### config.mk
export PLATFORM = asap7
export DESIGN_NAME = alu_req_scheduler
export DESIGN_NICKNAME = d
export VERILOG_FILES = /design/src/rtl/alu_req_scheduler.sv
export SDC_FILE = /design/constraint.sdc
export NUM_CORES = 1
export LEC_CHECK = 0
export ABC_AREA = 1
export BUFFER_PORTS_ARGS = -buffer_cell BUFx3_ASAP7_75t_R
export CAP_MARGIN = 10
export CORE_MARGIN = 3
export CORE_UTILIZATION = 25
export CORNER = WC
export DETAILED_ROUTE_END_ITERATION = 12
export SLEW_MARGIN = 15
export SYNTH_ARGS = -nofsm -noshare
export SYNTH_HDL_FRONTEND = slang
export SYNTH_SLANG_ARGS = --single-unit
### constraint.sdc
# times in ps, capacitances in fF
create_clock -name clk -period 1120 [get_ports clk]
set_input_delay 56 -clock clk [delete_from_list [all_inputs] [get_ports clk]]
set_output_delay 56 -clock clk [all_outputs]
set_load 2 [all_outputs]
### src/rtl/alu_req_scheduler.sv
// Round-robin scheduler that shares one ALU among NUM_REQ requesters.
// Accepts one op per handshake, waits the ALU latency, returns the tagged result.
module alu_req_scheduler #(
    parameter int NUM_REQ      = 4,
    parameter int DATA_WIDTH   = 8,
    parameter int CMD_WIDTH    = 4,
    parameter int RESULT_WIDTH = 16,
    parameter int ALU_LAT      = 1,
    parameter int MUL_LAT      = 2,
    parameter int MUL_CMD0     = 9,
    parameter int MUL_CMD1     = 10,
    localparam int IDW         = (NUM_REQ > 1) ? $clog2(NUM_REQ) : 1
) (
    input  logic                            clk,
    input  logic                            rst,
    input  logic [NUM_REQ-1:0]              req_valid,
    output logic [NUM_REQ-1:0]              req_ready,
    input  logic [NUM_REQ-1:0]              req_mode,
    input  logic [NUM_REQ-1:0]              req_cin,
    input  logic [NUM_REQ*CMD_WIDTH-1:0]    req_cmd,
    input  logic [NUM_REQ*DATA_WIDTH-1:0]   req_opa,
    input  logic [NUM_REQ*DATA_WIDTH-1:0]   req_opb,
    output logic                            alu_ce,
    output logic                            alu_mode,
    output logic                            alu_cin,
    output logic [CMD_WIDTH-1:0]            alu_cmd,
    output logic [DATA_WIDTH-1:0]           alu_opa,
    output logic [DATA_WIDTH-1:0]           alu_opb,
    output logic [1:0]                      alu_inp_valid,
    input  logic [RESULT_WIDTH-1:0]         alu_res,
    input  logic [5:0]                      alu_flags,
    output logic                            rsp_valid,
    input  logic                            rsp_ready,
    output logic [IDW-1:0]                  rsp_id,
    output logic [RESULT_WIDTH-1:0]         rsp_res,
    output logic [5:0]                      rsp_flags,
    output logic                            busy
);

    localparam int LMAX = (ALU_LAT > MUL_LAT) ? ALU_LAT : MUL_LAT;
    localparam int CNW  = $clog2(LMAX + 1);

    typedef enum logic [1:0] {IDLE, EXEC, RESP} state_t;

    state_t          state_q;
    logic [IDW-1:0]  rr_q;
    logic [IDW-1:0]  id_q;
    logic [CNW-1:0]  cnt_q;

    logic                  found;
    logic [IDW-1:0]        grant;
    logic [IDW:0]          idx;
    logic                  g_mode;
    logic                  g_cin;
    logic [CMD_WIDTH-1:0]  g_cmd;
    logic [DATA_WIDTH-1:0] g_opa;
    logic [DATA_WIDTH-1:0] g_opb;
    logic                  g_mul;

    // First valid requester at or after rr_q, wrapping.
    always_comb begin
        found = 1'b0;
        grant = rr_q;
        idx   = '0;
        for (int k = 0; k < NUM_REQ; k++) begin
            idx = {1'b0, rr_q} + (IDW+1)'(k);
            if (idx >= (IDW+1)'(NUM_REQ))
                idx = idx - (IDW+1)'(NUM_REQ);
            if (!found && req_valid[idx[IDW-1:0]]) begin
                found = 1'b1;
                grant = idx[IDW-1:0];
            end
        end
    end

    always_comb begin
        g_mode = 1'b0;
        g_cin  = 1'b0;
        g_cmd  = '0;
        g_opa  = '0;
        g_opb  = '0;
        for (int i = 0; i < NUM_REQ; i++) begin
            if (grant == IDW'(i)) begin
                g_mode = req_mode[i];
                g_cin  = req_cin[i];
                g_cmd  = req_cmd[i*CMD_WIDTH +: CMD_WIDTH];
                g_opa  = req_opa[i*DATA_WIDTH +: DATA_WIDTH];
                g_opb  = req_opb[i*DATA_WIDTH +: DATA_WIDTH];
            end
        end
    end

    assign g_mul = g_mode && (g_cmd == CMD_WIDTH'(MUL_CMD0) ||
                              g_cmd == CMD_WIDTH'(MUL_CMD1));

    always_comb begin
        req_ready = '0;
        if (state_q == IDLE && found)
            req_ready[grant] = 1'b1;
    end

    assign busy = (state_q != IDLE);

    always_ff @(posedge clk or posedge rst) begin
        if (rst) begin
            state_q       <= IDLE;
            rr_q          <= '0;
            id_q          <= '0;
            cnt_q         <= '0;
            alu_ce        <= 1'b0;
            alu_mode      <= 1'b0;
            alu_cin       <= 1'b0;
            alu_cmd       <= '0;
            alu_opa       <= '0;
            alu_opb       <= '0;
            alu_inp_valid <= 2'b00;
            rsp_valid     <= 1'b0;
            rsp_id        <= '0;
            rsp_res       <= '0;
            rsp_flags     <= '0;
        end else begin
            unique case (state_q)
                IDLE: begin
                    if (found) begin
                        alu_ce        <= 1'b1;
                        alu_inp_valid <= 2'b11;
                        alu_mode      <= g_mode;
                        alu_cin       <= g_cin;
                        alu_cmd       <= g_cmd;
                        alu_opa       <= g_opa;
                        alu_opb       <= g_opb;
                        id_q          <= grant;
                        rr_q          <= (grant == IDW'(NUM_REQ - 1)) ? '0 : grant + 1'b1;
                        cnt_q         <= g_mul ? CNW'(MUL_LAT) : CNW'(ALU_LAT);
                        state_q       <= EXEC;
                    end
                end
                EXEC: begin
                    cnt_q <= cnt_q - 1'b1;
                    if (cnt_q == CNW'(1)) begin
                        alu_ce        <= 1'b0;
                        alu_inp_valid <= 2'b00;
                        rsp_res       <= alu_res;
                        rsp_flags     <= alu_flags;
                        rsp_id        <= id_q;
                        rsp_valid     <= 1'b1;
                        state_q       <= RESP;
                    end
                end
                RESP: begin
                    if (rsp_ready) begin
                        rsp_valid <= 1'b0;
                        state_q   <= IDLE;
                    end
                end
                default: state_q <= IDLE;
            endcase
        end
    end

endmodule

==> qor.tcl, run 1 <==
set qor(final_hold_viols) 0
set qor(setup_repair_bufs_after_cts) 0
set qor(synth-main-ff-cell) {DFFASRHQNx1_ASAP7_75t_R}
set qor(firstDrtPassIters) 2
set qor(regToRegSetupSlack_ps) 237
set qor(r2r_path_end) {alu_opb[1]}
set qor(timing_worst_slew_pin_value_ps) 236
set qor(route.detailed.wl_per_inst_um) 2.41
set qor(global_route.usage.total_pct) 5.00
set qor(design.die.area_sq_um) 452
set qor(status) {finished clean}
set qor(area_delta_synth_final_pct) 36.7
set qor(finalSetupViolations) 0
set qor(rr_startpoint) {rr_q[0]}
set qor(insertedDiodeCount) 0
set qor(ys_warn_count) 1
set qor(hold_path_depth) 4
set qor(max-cap-violations) 0
set qor(yosysMostFrequentCell) {INVx1_ASAP7_75t_R}
set qor(cp_cell_sequence) {INVx2 -> NAND2x1 -> AOI21x1 -> NOR2x2 -> INVx1 -> NOR2x1 -> INVx2 -> OAI21x1 -> XOR2x2 -> AND3x1 -> BUFx3}
set qor(cts.reportedPaths.clkPinSlew_ps) 51
set qor(vias_per_cell) 5.90
set qor(overflow) 0
set qor(most_numerous_cell_types_in_the_synthesized_netlist) {77 x INVx1_ASAP7_75t_R, 60 x AO21x1_ASAP7_75t_R, 56 x DFFASRHQNx1_ASAP7_75t_R, 56 x NOR2x1_ASAP7_75t_R, 26 x NAND2x1_ASAP7_75t_R}
set qor(synthDominantAreaCellType) {DFFASRHQNx1_ASAP7_75t_R}
set qor(postSynthRegisterBits) 56
set qor(critPathMaxStageDelay_ps) 173
set qor(setup_tns_ps) 0
set qor(worstSetupPathType) {register to output port}
set qor(first_global_vias) 4391
set qor(setup.worst_path.start_class) {register}
set qor(cts-root-to-sink-buffers) 2
set qor(tritoncts) {done}
set qor(timing.final.crit_period_ps) 920
set qor(register_area_sq_um) 21.2
set qor(buffer_ports.inserted) 171
set qor(fmax_mhz) 1090
set qor(tritoncts_buffers) 5
set qor(worst-path-max-fanout) 29
set qor(netlist_top_cells_area) {DFFASRHQNx1_ASAP7_75t_R 36%, AO21x1_ASAP7_75t_R 9.0%, NOR2x1_ASAP7_75t_R 8.4%}
set qor(critical_path.most_common_cell) {INVx2_ASAP7_75t_R}
set qor(place.detailed.hpwl_mm) 1.59
set qor(hold_start) {req_opa[26]}
set qor(synth_largest_type_area_fraction_pct) 36.4
set qor(slew-limit-headroom_pct) 26.2
set qor(detailroute.via_count) 4677
set qor(grt_setup_unrepaired) {false}
set qor(routabilityCongestion) 0.543
set qor(async_reset_ff_share_pct) 100
set qor(synth_seq_area_share_pct) 36.4
set qor(worst_ep_arrival_time_ps) 864
set qor(critPathRequiredTime_ps) 1064
set qor(skew_ps) 7.73
set qor(floorplan.initialDensity_pct) 25.8
set qor(min_delay_worst_type) {primary input to register}
set qor(hold_path_end) {alu_opa[2]}
set qor(drive_gt1_share_pct) 40.4
set qor(final_max_slew_viols) 0
set qor(cp_top_family) {simple AND/OR/NAND/NOR gates}
set qor(clk-insertion-delay-late_ps) 90
set qor(design.core.area_sq_um) 226
set qor(io_pins) 172
set qor(synth_area_per_cell_sq_um) 0.132
set qor(crit_path_end_kind) {output port}
set qor(std_cell_rows) 55
set qor(critPathSlowestCell) {DFFASRHQNx1_ASAP7_75t_R}
set qor(drt_drc_violations_left) 0
set qor(cts.htree.levels) 2
set qor(cts.sinks) 56
set qor(syn-cell-area_sq_um) 58.2
set qor(n_fill_cell) 1105
set qor(routed_wl_mm) 1.91
set qor(multiInputGateArea_sq_um) 30.9
set qor(grt_pass1_wl_mm) 2.79
set qor(ff2ff_path_depth) 13
set qor(drt.antenna.violating_nets) 0
set qor(chipHeight_um) 21.3
set qor(synth.distinct_cells) 34
set qor(first_iter_violations) 72
set qor(nNetsFinal) 799
set qor(layout_worst_path_cycle_share_pct) 82.2
set qor(crit_cells) 11
set qor(root_buffer) {BUFx4_ASAP7_75t_R}
set qor(netlist_instances) 441
set qor(die_x_um) 21.3
set qor(cp.buffers_inverters) 4
set qor(grt_max_degree) 48
-- flip-flops by register name, summed over array words and instances, names as in the netlist --
name	flops
alu_cin	1
alu_cmd	4
alu_inp_valid	1
alu_mode	1
alu_opa	8
alu_opb	8
cnt_q	2
id_q	2
rr_q	2
rsp_flags	6
rsp_id	2
rsp_res	16
rsp_valid	1
state_q	2
-- repair_timing --
action / CTS / global route
hold endpoints to repair: 47 / 2
gates resized for setup: 0 / 0
setup endpoints to repair: 0 / 0
hold buffers: 26 / 1
-- per-stage QoR --
| step | cell area (sq um) | setup slack (ps) | utilization [%] | hold slack (ps) | instances |
|---|---|---|---|---|---|
| floorplan | 60.7 | 485 | - | 66.6 | 496 |
| global placement | 76.7 | 252 | 33.9 | 83.9 | 758 |
| detailed placement | 76.7 | 241 | 33.9 | 83.7 | 758 |
| CTS | 79.6 | 191 | 35.2 | 2.07 | 792 |
| global route | 79.7 | 162 | 35.2 | 2.54 | 793 |
| finish | 79.7 | 200 | 35.2 | 6.60 | 793 |
-- worst max-delay path by stage --
| stage | from | end |
|---|---|---|
| 6_report | rr_q[0] | req_ready[3] |
| 4_1_cts | rr_q[0] | req_ready[3] |
| 3_3_place_gp | rr_q[0] | alu_opb[6] |
| 3_5_place_dp | rr_q[0] | alu_opb[3] |
| 5_1_grt | rr_q[0] | req_ready[2] |
| 2_1_floorplan | rr_q[0] | cnt_q[1] |
-- worst min-delay path, stage by stage --
cell                 delay, ps
BUFx3_ASAP7_75t_R           21
INVx1_ASAP7_75t_R           12
AOI22x1_ASAP7_75t_R         14
OA21x2_ASAP7_75t_R          25
-- area by class of cell --
| cell class | count | area share (%) |
|---|---|---|
| tie | 56 | 3.08 |
| clock buffer | 6 | 0.897 |
| inverter | 80 | 4.50 |
| tap | 110 | 4.03 |
| multi-input combinational | 279 | 38.7 |
| timing repair buffer | 204 | 21.8 |
| clock inverter | 2 | 0.275 |
| sequential | 56 | 26.7 |
-- cells by family (layout without fill, tap and decap cells) --
group	Yosys count	in the layout	share of synthesized area, %
buffers and inverters	105	292	10.5
other	1	56	0.0751
DFF	56	56	36.4
AOI/OAI and AO/OA	131	131	24.1
and+or+nand+nor	142	142	27.1
xor gates and xnor gates	6	6	1.70
-- per-layer routing --
| layer | GRT usage, % | wire, um | vias to the layer above |
|---|---|---|---|
| M6 | 0 | 0 | 0 |
| M7 | 0 | 0 | - |
| M4 | 3.94 | 307 | 89 |
| M5 | 3.09 | 199 | 0 |
| M1 | - | - | 1832 |
| M2 | 10.3 | 706 | 2471 |
| M3 | 7.71 | 697 | 285 |
-- placed cells by master (no fill, tap or decap), drive strengths merged, types with 13 or more instances in the layout --
cell	n
NAND3	21
BUF	210
INV	82
NOR2	62
AND2	13
OA21	18
OAI21	14
DFFASRHQN	56
AO21	60
NAND2	33
TIEHI	56
Power of run 1 is not shown: default switching activity piles up to over one toggle a cycle in this logic, so the estimate is an artifact.
==> run 2: changes to the inputs <==
==> constraint.sdc (replaced) <==
# times in ps, capacitances in fF
create_clock -name clk -period 845 [get_ports clk]
set_input_delay 42.25 -clock clk [delete_from_list [all_inputs] [get_ports clk]]
set_output_delay 42.25 -clock clk [all_outputs]
set_load 2 [all_outputs]
==> qor.tcl, run 2 (same netlist as run 1, synthesis figures left out) <==
set qor(largest_register_ff_count) 16 ;# unchanged
set qor(layout_worst_path_cycle_share_pct) 94.3
set qor(min_delay_worst_type) {primary input to register}
set qor(tritoncts_buffers) 5 ;# unchanged
set qor(grt_max_degree) 48 ;# unchanged
set qor(routabilityCongestion) 0.538 ;# -0.90%
set qor(tritoncts) {done}
set qor(io_pins) 172 ;# unchanged
set qor(floorplan.initialDensity_pct) 25.8 ;# unchanged
set qor(final_max_slew_viols) 0 ;# unchanged
set qor(first_iter_violations) 89 ;# +24%
set qor(area_delta_synth_final_pct) 42.7
set qor(timing.final.crit_period_ps) 797
set qor(status) {finished clean}
set qor(hold_path_depth) 3 ;# -1
set qor(setup_tns_ps) 0 ;# unchanged
set qor(crit_path_end_kind) {output port}
set qor(cp_cell_sequence) {BUFx2 -> NAND2x1 -> INVx1 -> OAI21x1 -> NAND2x1 -> INVx1 -> NAND3x2 -> INVx1 -> NAND2x1 -> AND2x2 -> INVx2 -> NOR2x1 -> AND2x2 -> BUFx3}
set qor(firstDrtPassIters) 2 ;# unchanged
set qor(worstSetupPathType) {register to output port}
set qor(drt.antenna.violating_nets) 0 ;# unchanged
set qor(drt_drc_violations_left) 0 ;# unchanged
set qor(final_hold_viols) 0 ;# unchanged
set qor(insertedDiodeCount) 0 ;# unchanged
set qor(max-cap-violations) 0 ;# unchanged
set qor(worst_ep_arrival_time_ps) 755 ;# -109 ps
set qor(critPathMaxStageDelay_ps) 108 ;# -65 ps
set qor(critPathRequiredTime_ps) 803 ;# -261 ps
set qor(design.die.area_sq_um) 452 ;# unchanged
set qor(chipHeight_um) 21.3 ;# unchanged
set qor(root_buffer) {BUFx4_ASAP7_75t_R}
set qor(cp_top_family) {simple AND/OR/NAND/NOR gates}
set qor(overflow) 0 ;# unchanged
set qor(cts.reportedPaths.clkPinSlew_ps) 50 ;# about the same
set qor(slew-limit-headroom_pct) 26.1 ;# -0.14 points
set qor(nNetsFinal) 844 ;# +5.6%
set qor(routed_wl_mm) 1.94 ;# +1.6%
set qor(most-common-layout-cells) {176 x BUFx3_ASAP7_75t_R, 75 x INVx1_ASAP7_75t_R, 73 x BUFx2_ASAP7_75t_R, 60 x AO21x1_ASAP7_75t_R}
set qor(drive_gt1_share_pct) 44.2 ;# +3.8 points
set qor(clk-insertion-delay-late_ps) 91 ;# about the same
set qor(buffer_ports.inserted) 171 ;# unchanged
set qor(worst-path-max-fanout) 14 ;# -52%
set qor(cts.sinks) 56 ;# unchanged
set qor(route.detailed.wl_per_inst_um) 2.32 ;# -3.9%
set qor(finalSetupViolations) 0 ;# unchanged
set qor(std_cell_rows) 55 ;# unchanged
set qor(global_route.usage.total_pct) 5.05 ;# +0.059 points
set qor(timing_worst_slew_pin_value_ps) 237 ;# +0.454 ps
set qor(cts-root-to-sink-buffers) 2 ;# unchanged
set qor(grt_setup_unrepaired) {false}
set qor(detailroute.via_count) 4847 ;# +3.6%
set qor(skew_ps) 7.55 ;# -0.173 ps
set qor(most_common_cell_after_layout_fill_and_taps_aside) {BUFx3_ASAP7_75t_R}
set qor(cts.htree.levels) 2 ;# unchanged
set qor(utilization_pct) 36.7 ;# +1.5 points
set qor(place.detailed.hpwl_mm) 1.59 ;# +0.34%
set qor(critPathSlowestCell) {DFFASRHQNx1_ASAP7_75t_R}
set qor(first_global_vias) 4596 ;# +4.7%
set qor(grt_pass1_wl_mm) 2.82 ;# +1.3%
set qor(die_x_um) 21.3 ;# unchanged
set qor(vias_per_cell) 5.78 ;# -1.9%
set qor(fmax_mhz) 1250
set qor(crit_cells) 14 ;# +3
set qor(finalHoldWorstSlack_ps) 4.29 ;# -2.31 ps
set qor(layout_top_registers) {rsp_res x16, alu_opa x8, alu_opb x8}
set qor(setup.worst_path.start_class) {register}
set qor(largest_register) {rsp_res}
set qor(ff2ff_path_depth) 18 ;# +5
set qor(cp.buffers_inverters) 6 ;# +2
set qor(design.core.area_sq_um) 226 ;# unchanged
==> run 2: cell count changes in the layout (fill, tap and decap cells not counted), sizes merged <==
cell,change
CKINVDC,+1
BUF,+44
==> run 2: worst register-to-register path: cells and delay by family, from the launching register on <==
kind | cells | stage delay (ps)
compound gates | 3 | 90
flops | 1 | 108
simple gates | 11 | 306
buf+inv | 4 | 224
==> run 2: worst paths after layout <==
check	start	endpoint	slack [ps]
max	rr_q[0]	req_ready[2]	48
min	alu_flags[0]	rsp_flags[0]	4
max reg2reg	rr_q[0]	cnt_q[1]	93
min reg2reg	rsp_valid	rsp_valid	83
max in group asynchronous	rst	rr_q[1]	642
min in group asynchronous	rst	rsp_flags[2]	18
==> run 2: per-layer routing <==
| metal | part of all wire, % | wire length, um | vias to the layer above | track usage [%] |
|---|---|---|---|---|
| M6 | 0 | 0 | 0 | 0 |
| M3 | 38 | 728 | 304 | 7.89 |
| M2 | 38 | 738 | 2530 | 10.9 |
| M1 | - | - | 1921 | - |
| M4 | 14 | 273 | 92 | 3.12 |
| M5 | 10 | 200 | 0 | 3.33 |
| M7 | 0 | 0 | - | 0 |
==> run 2: final cells by class <==
class | instances | area, sq um
sequential | 56 | 21.2
inverter | 80 | 3.59
timing repair buffer | 249 | 20.7
clock inverter | 3 | 0.525
fill | 1113 | 143
multi-input combinational | 279 | 30.9
clock buffer | 5 | 0.510
tap | 110 | 3.21
tie | 56 | 2.45
==> run 2: timing repair <==
| item | 4_1_cts | 5_1_grt |
|---|---|---|
| hold endpoints to repair | 57 | 3 |
| pin swaps | 1 | 0 |
| gates resized for setup | 0 | 1 |
| hold buffers | 61 | 3 |
| endpoints found under the setup margin | 1 | 1 |
| setup buffers | 2 | 0 |
==> run 2: per-stage QoR <==
| stage | cell area (sq um) | std cells | setup slack [ps] |
|---|---|---|---|
| 2_1_floorplan | 60.7 | 496 | 210 |
| 3_3_place_gp | 77.2 | 764 | 81.9 |
| 3_5_place_dp | 77.2 | 764 | 70.9 |
| 4_1_cts | 82.9 | 835 | 22.9 |
| 5_1_grt | 83.1 | 838 | 6.54 |
| 6_report | 83.1 | 838 | 47.9 |
Power of run 2 is left out for the same reason.
==> run 3: changes to the inputs <==
==> constraint.sdc (replaced) <==
# times in ps, capacitances in fF
create_clock -name clk -period 680 [get_ports clk]
set_input_delay 34 -clock clk [delete_from_list [all_inputs] [get_ports clk]]
set_output_delay 34 -clock clk [all_outputs]
set_load 2 [all_outputs]
==> qor.tcl, run 3 (same netlist as run 1, synthesis figures left out) <==
set qor(chipHeight_um) 21.3 ;# unchanged
set qor(critPathRequiredTime_ps) 646 ;# -157 ps
set qor(drt.antenna.violating_nets) 0 ;# unchanged
set qor(insertedDiodeCount) 0 ;# unchanged
set qor(largest_register_ff_count) 16 ;# unchanged
set qor(fmax_mhz) 1510
set qor(first_global_vias) 4788 ;# +4.2%
set qor(cts-root-to-sink-buffers) 2 ;# unchanged
set qor(global_route.usage.total_pct) 5.15 ;# +0.092 points
set qor(timing.final.crit_period_ps) 664
set qor(regToRegSetupSlack_ps) 17 ;# -75 ps
set qor(most-common-layout-cells) {173 x BUFx3_ASAP7_75t_R, 92 x BUFx2_ASAP7_75t_R, 74 x INVx1_ASAP7_75t_R, 60 x AO21x1_ASAP7_75t_R}
set qor(first_iter_violations) 71 ;# -20%
set qor(setup.worst_path.start_class) {register}
set qor(cts.sinks) 56 ;# unchanged
set qor(grt_setup_unrepaired) {true}
set qor(largest_register) {rsp_res}
set qor(nNetsFinal) 875 ;# +3.7%
set qor(timing_worst_slew_pin_value_ps) 184 ;# -52.6 ps
set qor(routed_wl_mm) 1.99 ;# +2.3%
set qor(status) {finished clean}
set qor(drt_drc_violations_left) 0 ;# unchanged
set qor(design.die.area_sq_um) 452 ;# unchanged
set qor(placedInstanceArea_sq_um) 78.5 ;# +1.6%
set qor(worst-path-max-fanout) 7 ;# -7
set qor(critical_path.most_common_cell) {BUFx6f_ASAP7_75t_R}
set qor(routabilityCongestion) 0.535 ;# -0.63%
set qor(vias_per_cell) 5.84 ;# +0.93%
set qor(cp.buffers_inverters) 4 ;# -2
set qor(most_common_cell_after_layout_fill_and_taps_aside) {BUFx3_ASAP7_75t_R}
set qor(cts.htree.levels) 2 ;# unchanged
set qor(buffer_ports.inserted) 171 ;# unchanged
set qor(max-cap-violations) 0 ;# unchanged
set qor(design.core.area_sq_um) 226 ;# unchanged
set qor(min_delay_worst_type) {primary input to asynchronous set/reset pin}
set qor(area_delta_synth_final_pct) 49.2
set qor(tritoncts) {done}
set qor(route.detailed.wl_per_inst_um) 2.28 ;# -1.4%
set qor(rr_startpoint) {rr_q[0]}
set qor(cp_cell_sequence) {BUFx6f -> XOR2x2 -> OAI21x1 -> NAND2x2 -> NOR2x2 -> INVx2 -> OAI21x1 -> XOR2x2 -> BUFx6f -> NOR2x2 -> AND2x4 -> BUFx6f}
set qor(critPathSlowestCell) {DFFASRHQNx1_ASAP7_75t_R}
set qor(grt_pass1_wl_mm) 2.87 ;# +1.6%
set qor(floorplan.initialDensity_pct) 25.8 ;# unchanged
set qor(cts.reportedPaths.clkPinSlew_ps) 49 ;# -2 ps
set qor(final_hold_viols) 0 ;# unchanged
set qor(ff2ff_path_depth) 15 ;# -3
set qor(detailroute.via_count) 5073 ;# +4.7%
set qor(cp_top_family) {XOR/XNOR gates}
set qor(place.detailed.hpwl_mm) 1.60 ;# +0.50%
set qor(std_cell_rows) 55 ;# unchanged
set qor(grt_max_degree) 48 ;# unchanged
set qor(final_max_slew_viols) 0 ;# unchanged
set qor(slew-limit-headroom_pct) 42.5 ;# +16 points
set qor(layout_worst_path_cycle_share_pct) 97.6
set qor(finalSetupViolations) 0 ;# unchanged
set qor(drive_gt1_share_pct) 47.4 ;# +3.2 points
set qor(worstSetupPathType) {register to output port}
set qor(clk-insertion-delay-late_ps) 88 ;# -3 ps
set qor(overflow) 0 ;# unchanged
set qor(skew_ps) 6.77 ;# -0.777 ps
set qor(io_pins) 172 ;# unchanged
set qor(layout_top_registers) {rsp_res x16, alu_opa x8, alu_opb x8}
set qor(worst_ep_arrival_time_ps) 630 ;# -125 ps
set qor(die_x_um) 21.3 ;# unchanged
set qor(r2r_path_end) {cnt_q[0]}
set qor(root_buffer) {BUFx4_ASAP7_75t_R}
set qor(crit_path_end_kind) {output port}
set qor(critPathMaxStageDelay_ps) 123 ;# +14 ps
set qor(postLayoutCellArea_sq_um) 86.9 ;# +4.6%
set qor(firstDrtPassIters) 4 ;# +2
set qor(tritoncts_buffers) 5 ;# unchanged
[run 3: changes by cell type in the layout (fill, tap and decap cells not counted), sizes merged]
cell / change
BUF: +32
CKINVDC: -1
[run 3: worst min-delay path: stages]
cell,delay (ps)
BUFx2_ASAP7_75t_R,23
BUFx3_ASAP7_75t_R,26
INVx3_ASAP7_75t_R,67
[run 3: cell type report]
type	count	area [sq um]
clock buffer	6	0.583
clock inverter	2	0.190
fill	1123	139
inverter	80	3.62
multi-input combinational	279	31.5
sequential	56	21.2
tap	110	3.21
tie	56	2.45
timing repair buffer	280	24.2
[run 3: worst max-delay path by stage]
stage / from / cells past startpoint / slack [ps] / endpoint
after global routing: rr_q[0] / 18 / -15 / cnt_q[1]
after CTS: rr_q[0] / 11 / 0.4 / req_ready[0]
final: rr_q[0] / 12 / 16 / req_ready[2]
after floorplan: rr_q[0] / 16 / 45 / cnt_q[1]
after global placement: rr_q[0] / 13 / 25 / alu_opa[4]
after detailed placement: rr_q[0] / 18 / 18 / cnt_q[1]
[run 3: timing repair]
item / 4_1_cts / 5_1_grt
endpoints found under the hold margin: 75 / 2
gates resized for setup: 13 / 18
pin swaps: 3 / 7
hold buffers: 75 / 2
endpoints found under the setup margin: 4 / 18
setup buffers: 4 / 8
[run 3: metal layers]
layer  vias to the layer above  GRT usage, %  wire length [um]
M1                        1982             -                 -
M2                        2670          11.0               761
M3                         329          8.24               755
M4                          92          3.36               266
M5                           0          3.03               201
M6                           0             0                 0
M7                           -             0                 0
[run 3: stage by stage]
| step | hold WS, ps | worst slack (ps) | util (%) | TNS [ps] | cells |
|---|---|---|---|---|---|
| floorplan | 44.6 | 45.0 | - | 0 | 496 |
| global placement | 68.7 | 24.9 | 34.7 | 0 | 773 |
| detailed placement | 68.9 | 18.4 | 34.7 | 0 | 773 |
| CTS | 1.26 | 0.402 | 37.8 | 0 | 860 |
| global route | 0.243 | -15.4 | 38.4 | -59.1 | 869 |
| finish | 2.20 | 16.3 | 38.4 | 0 | 869 |
Power of run 3 is left out for the same reason.
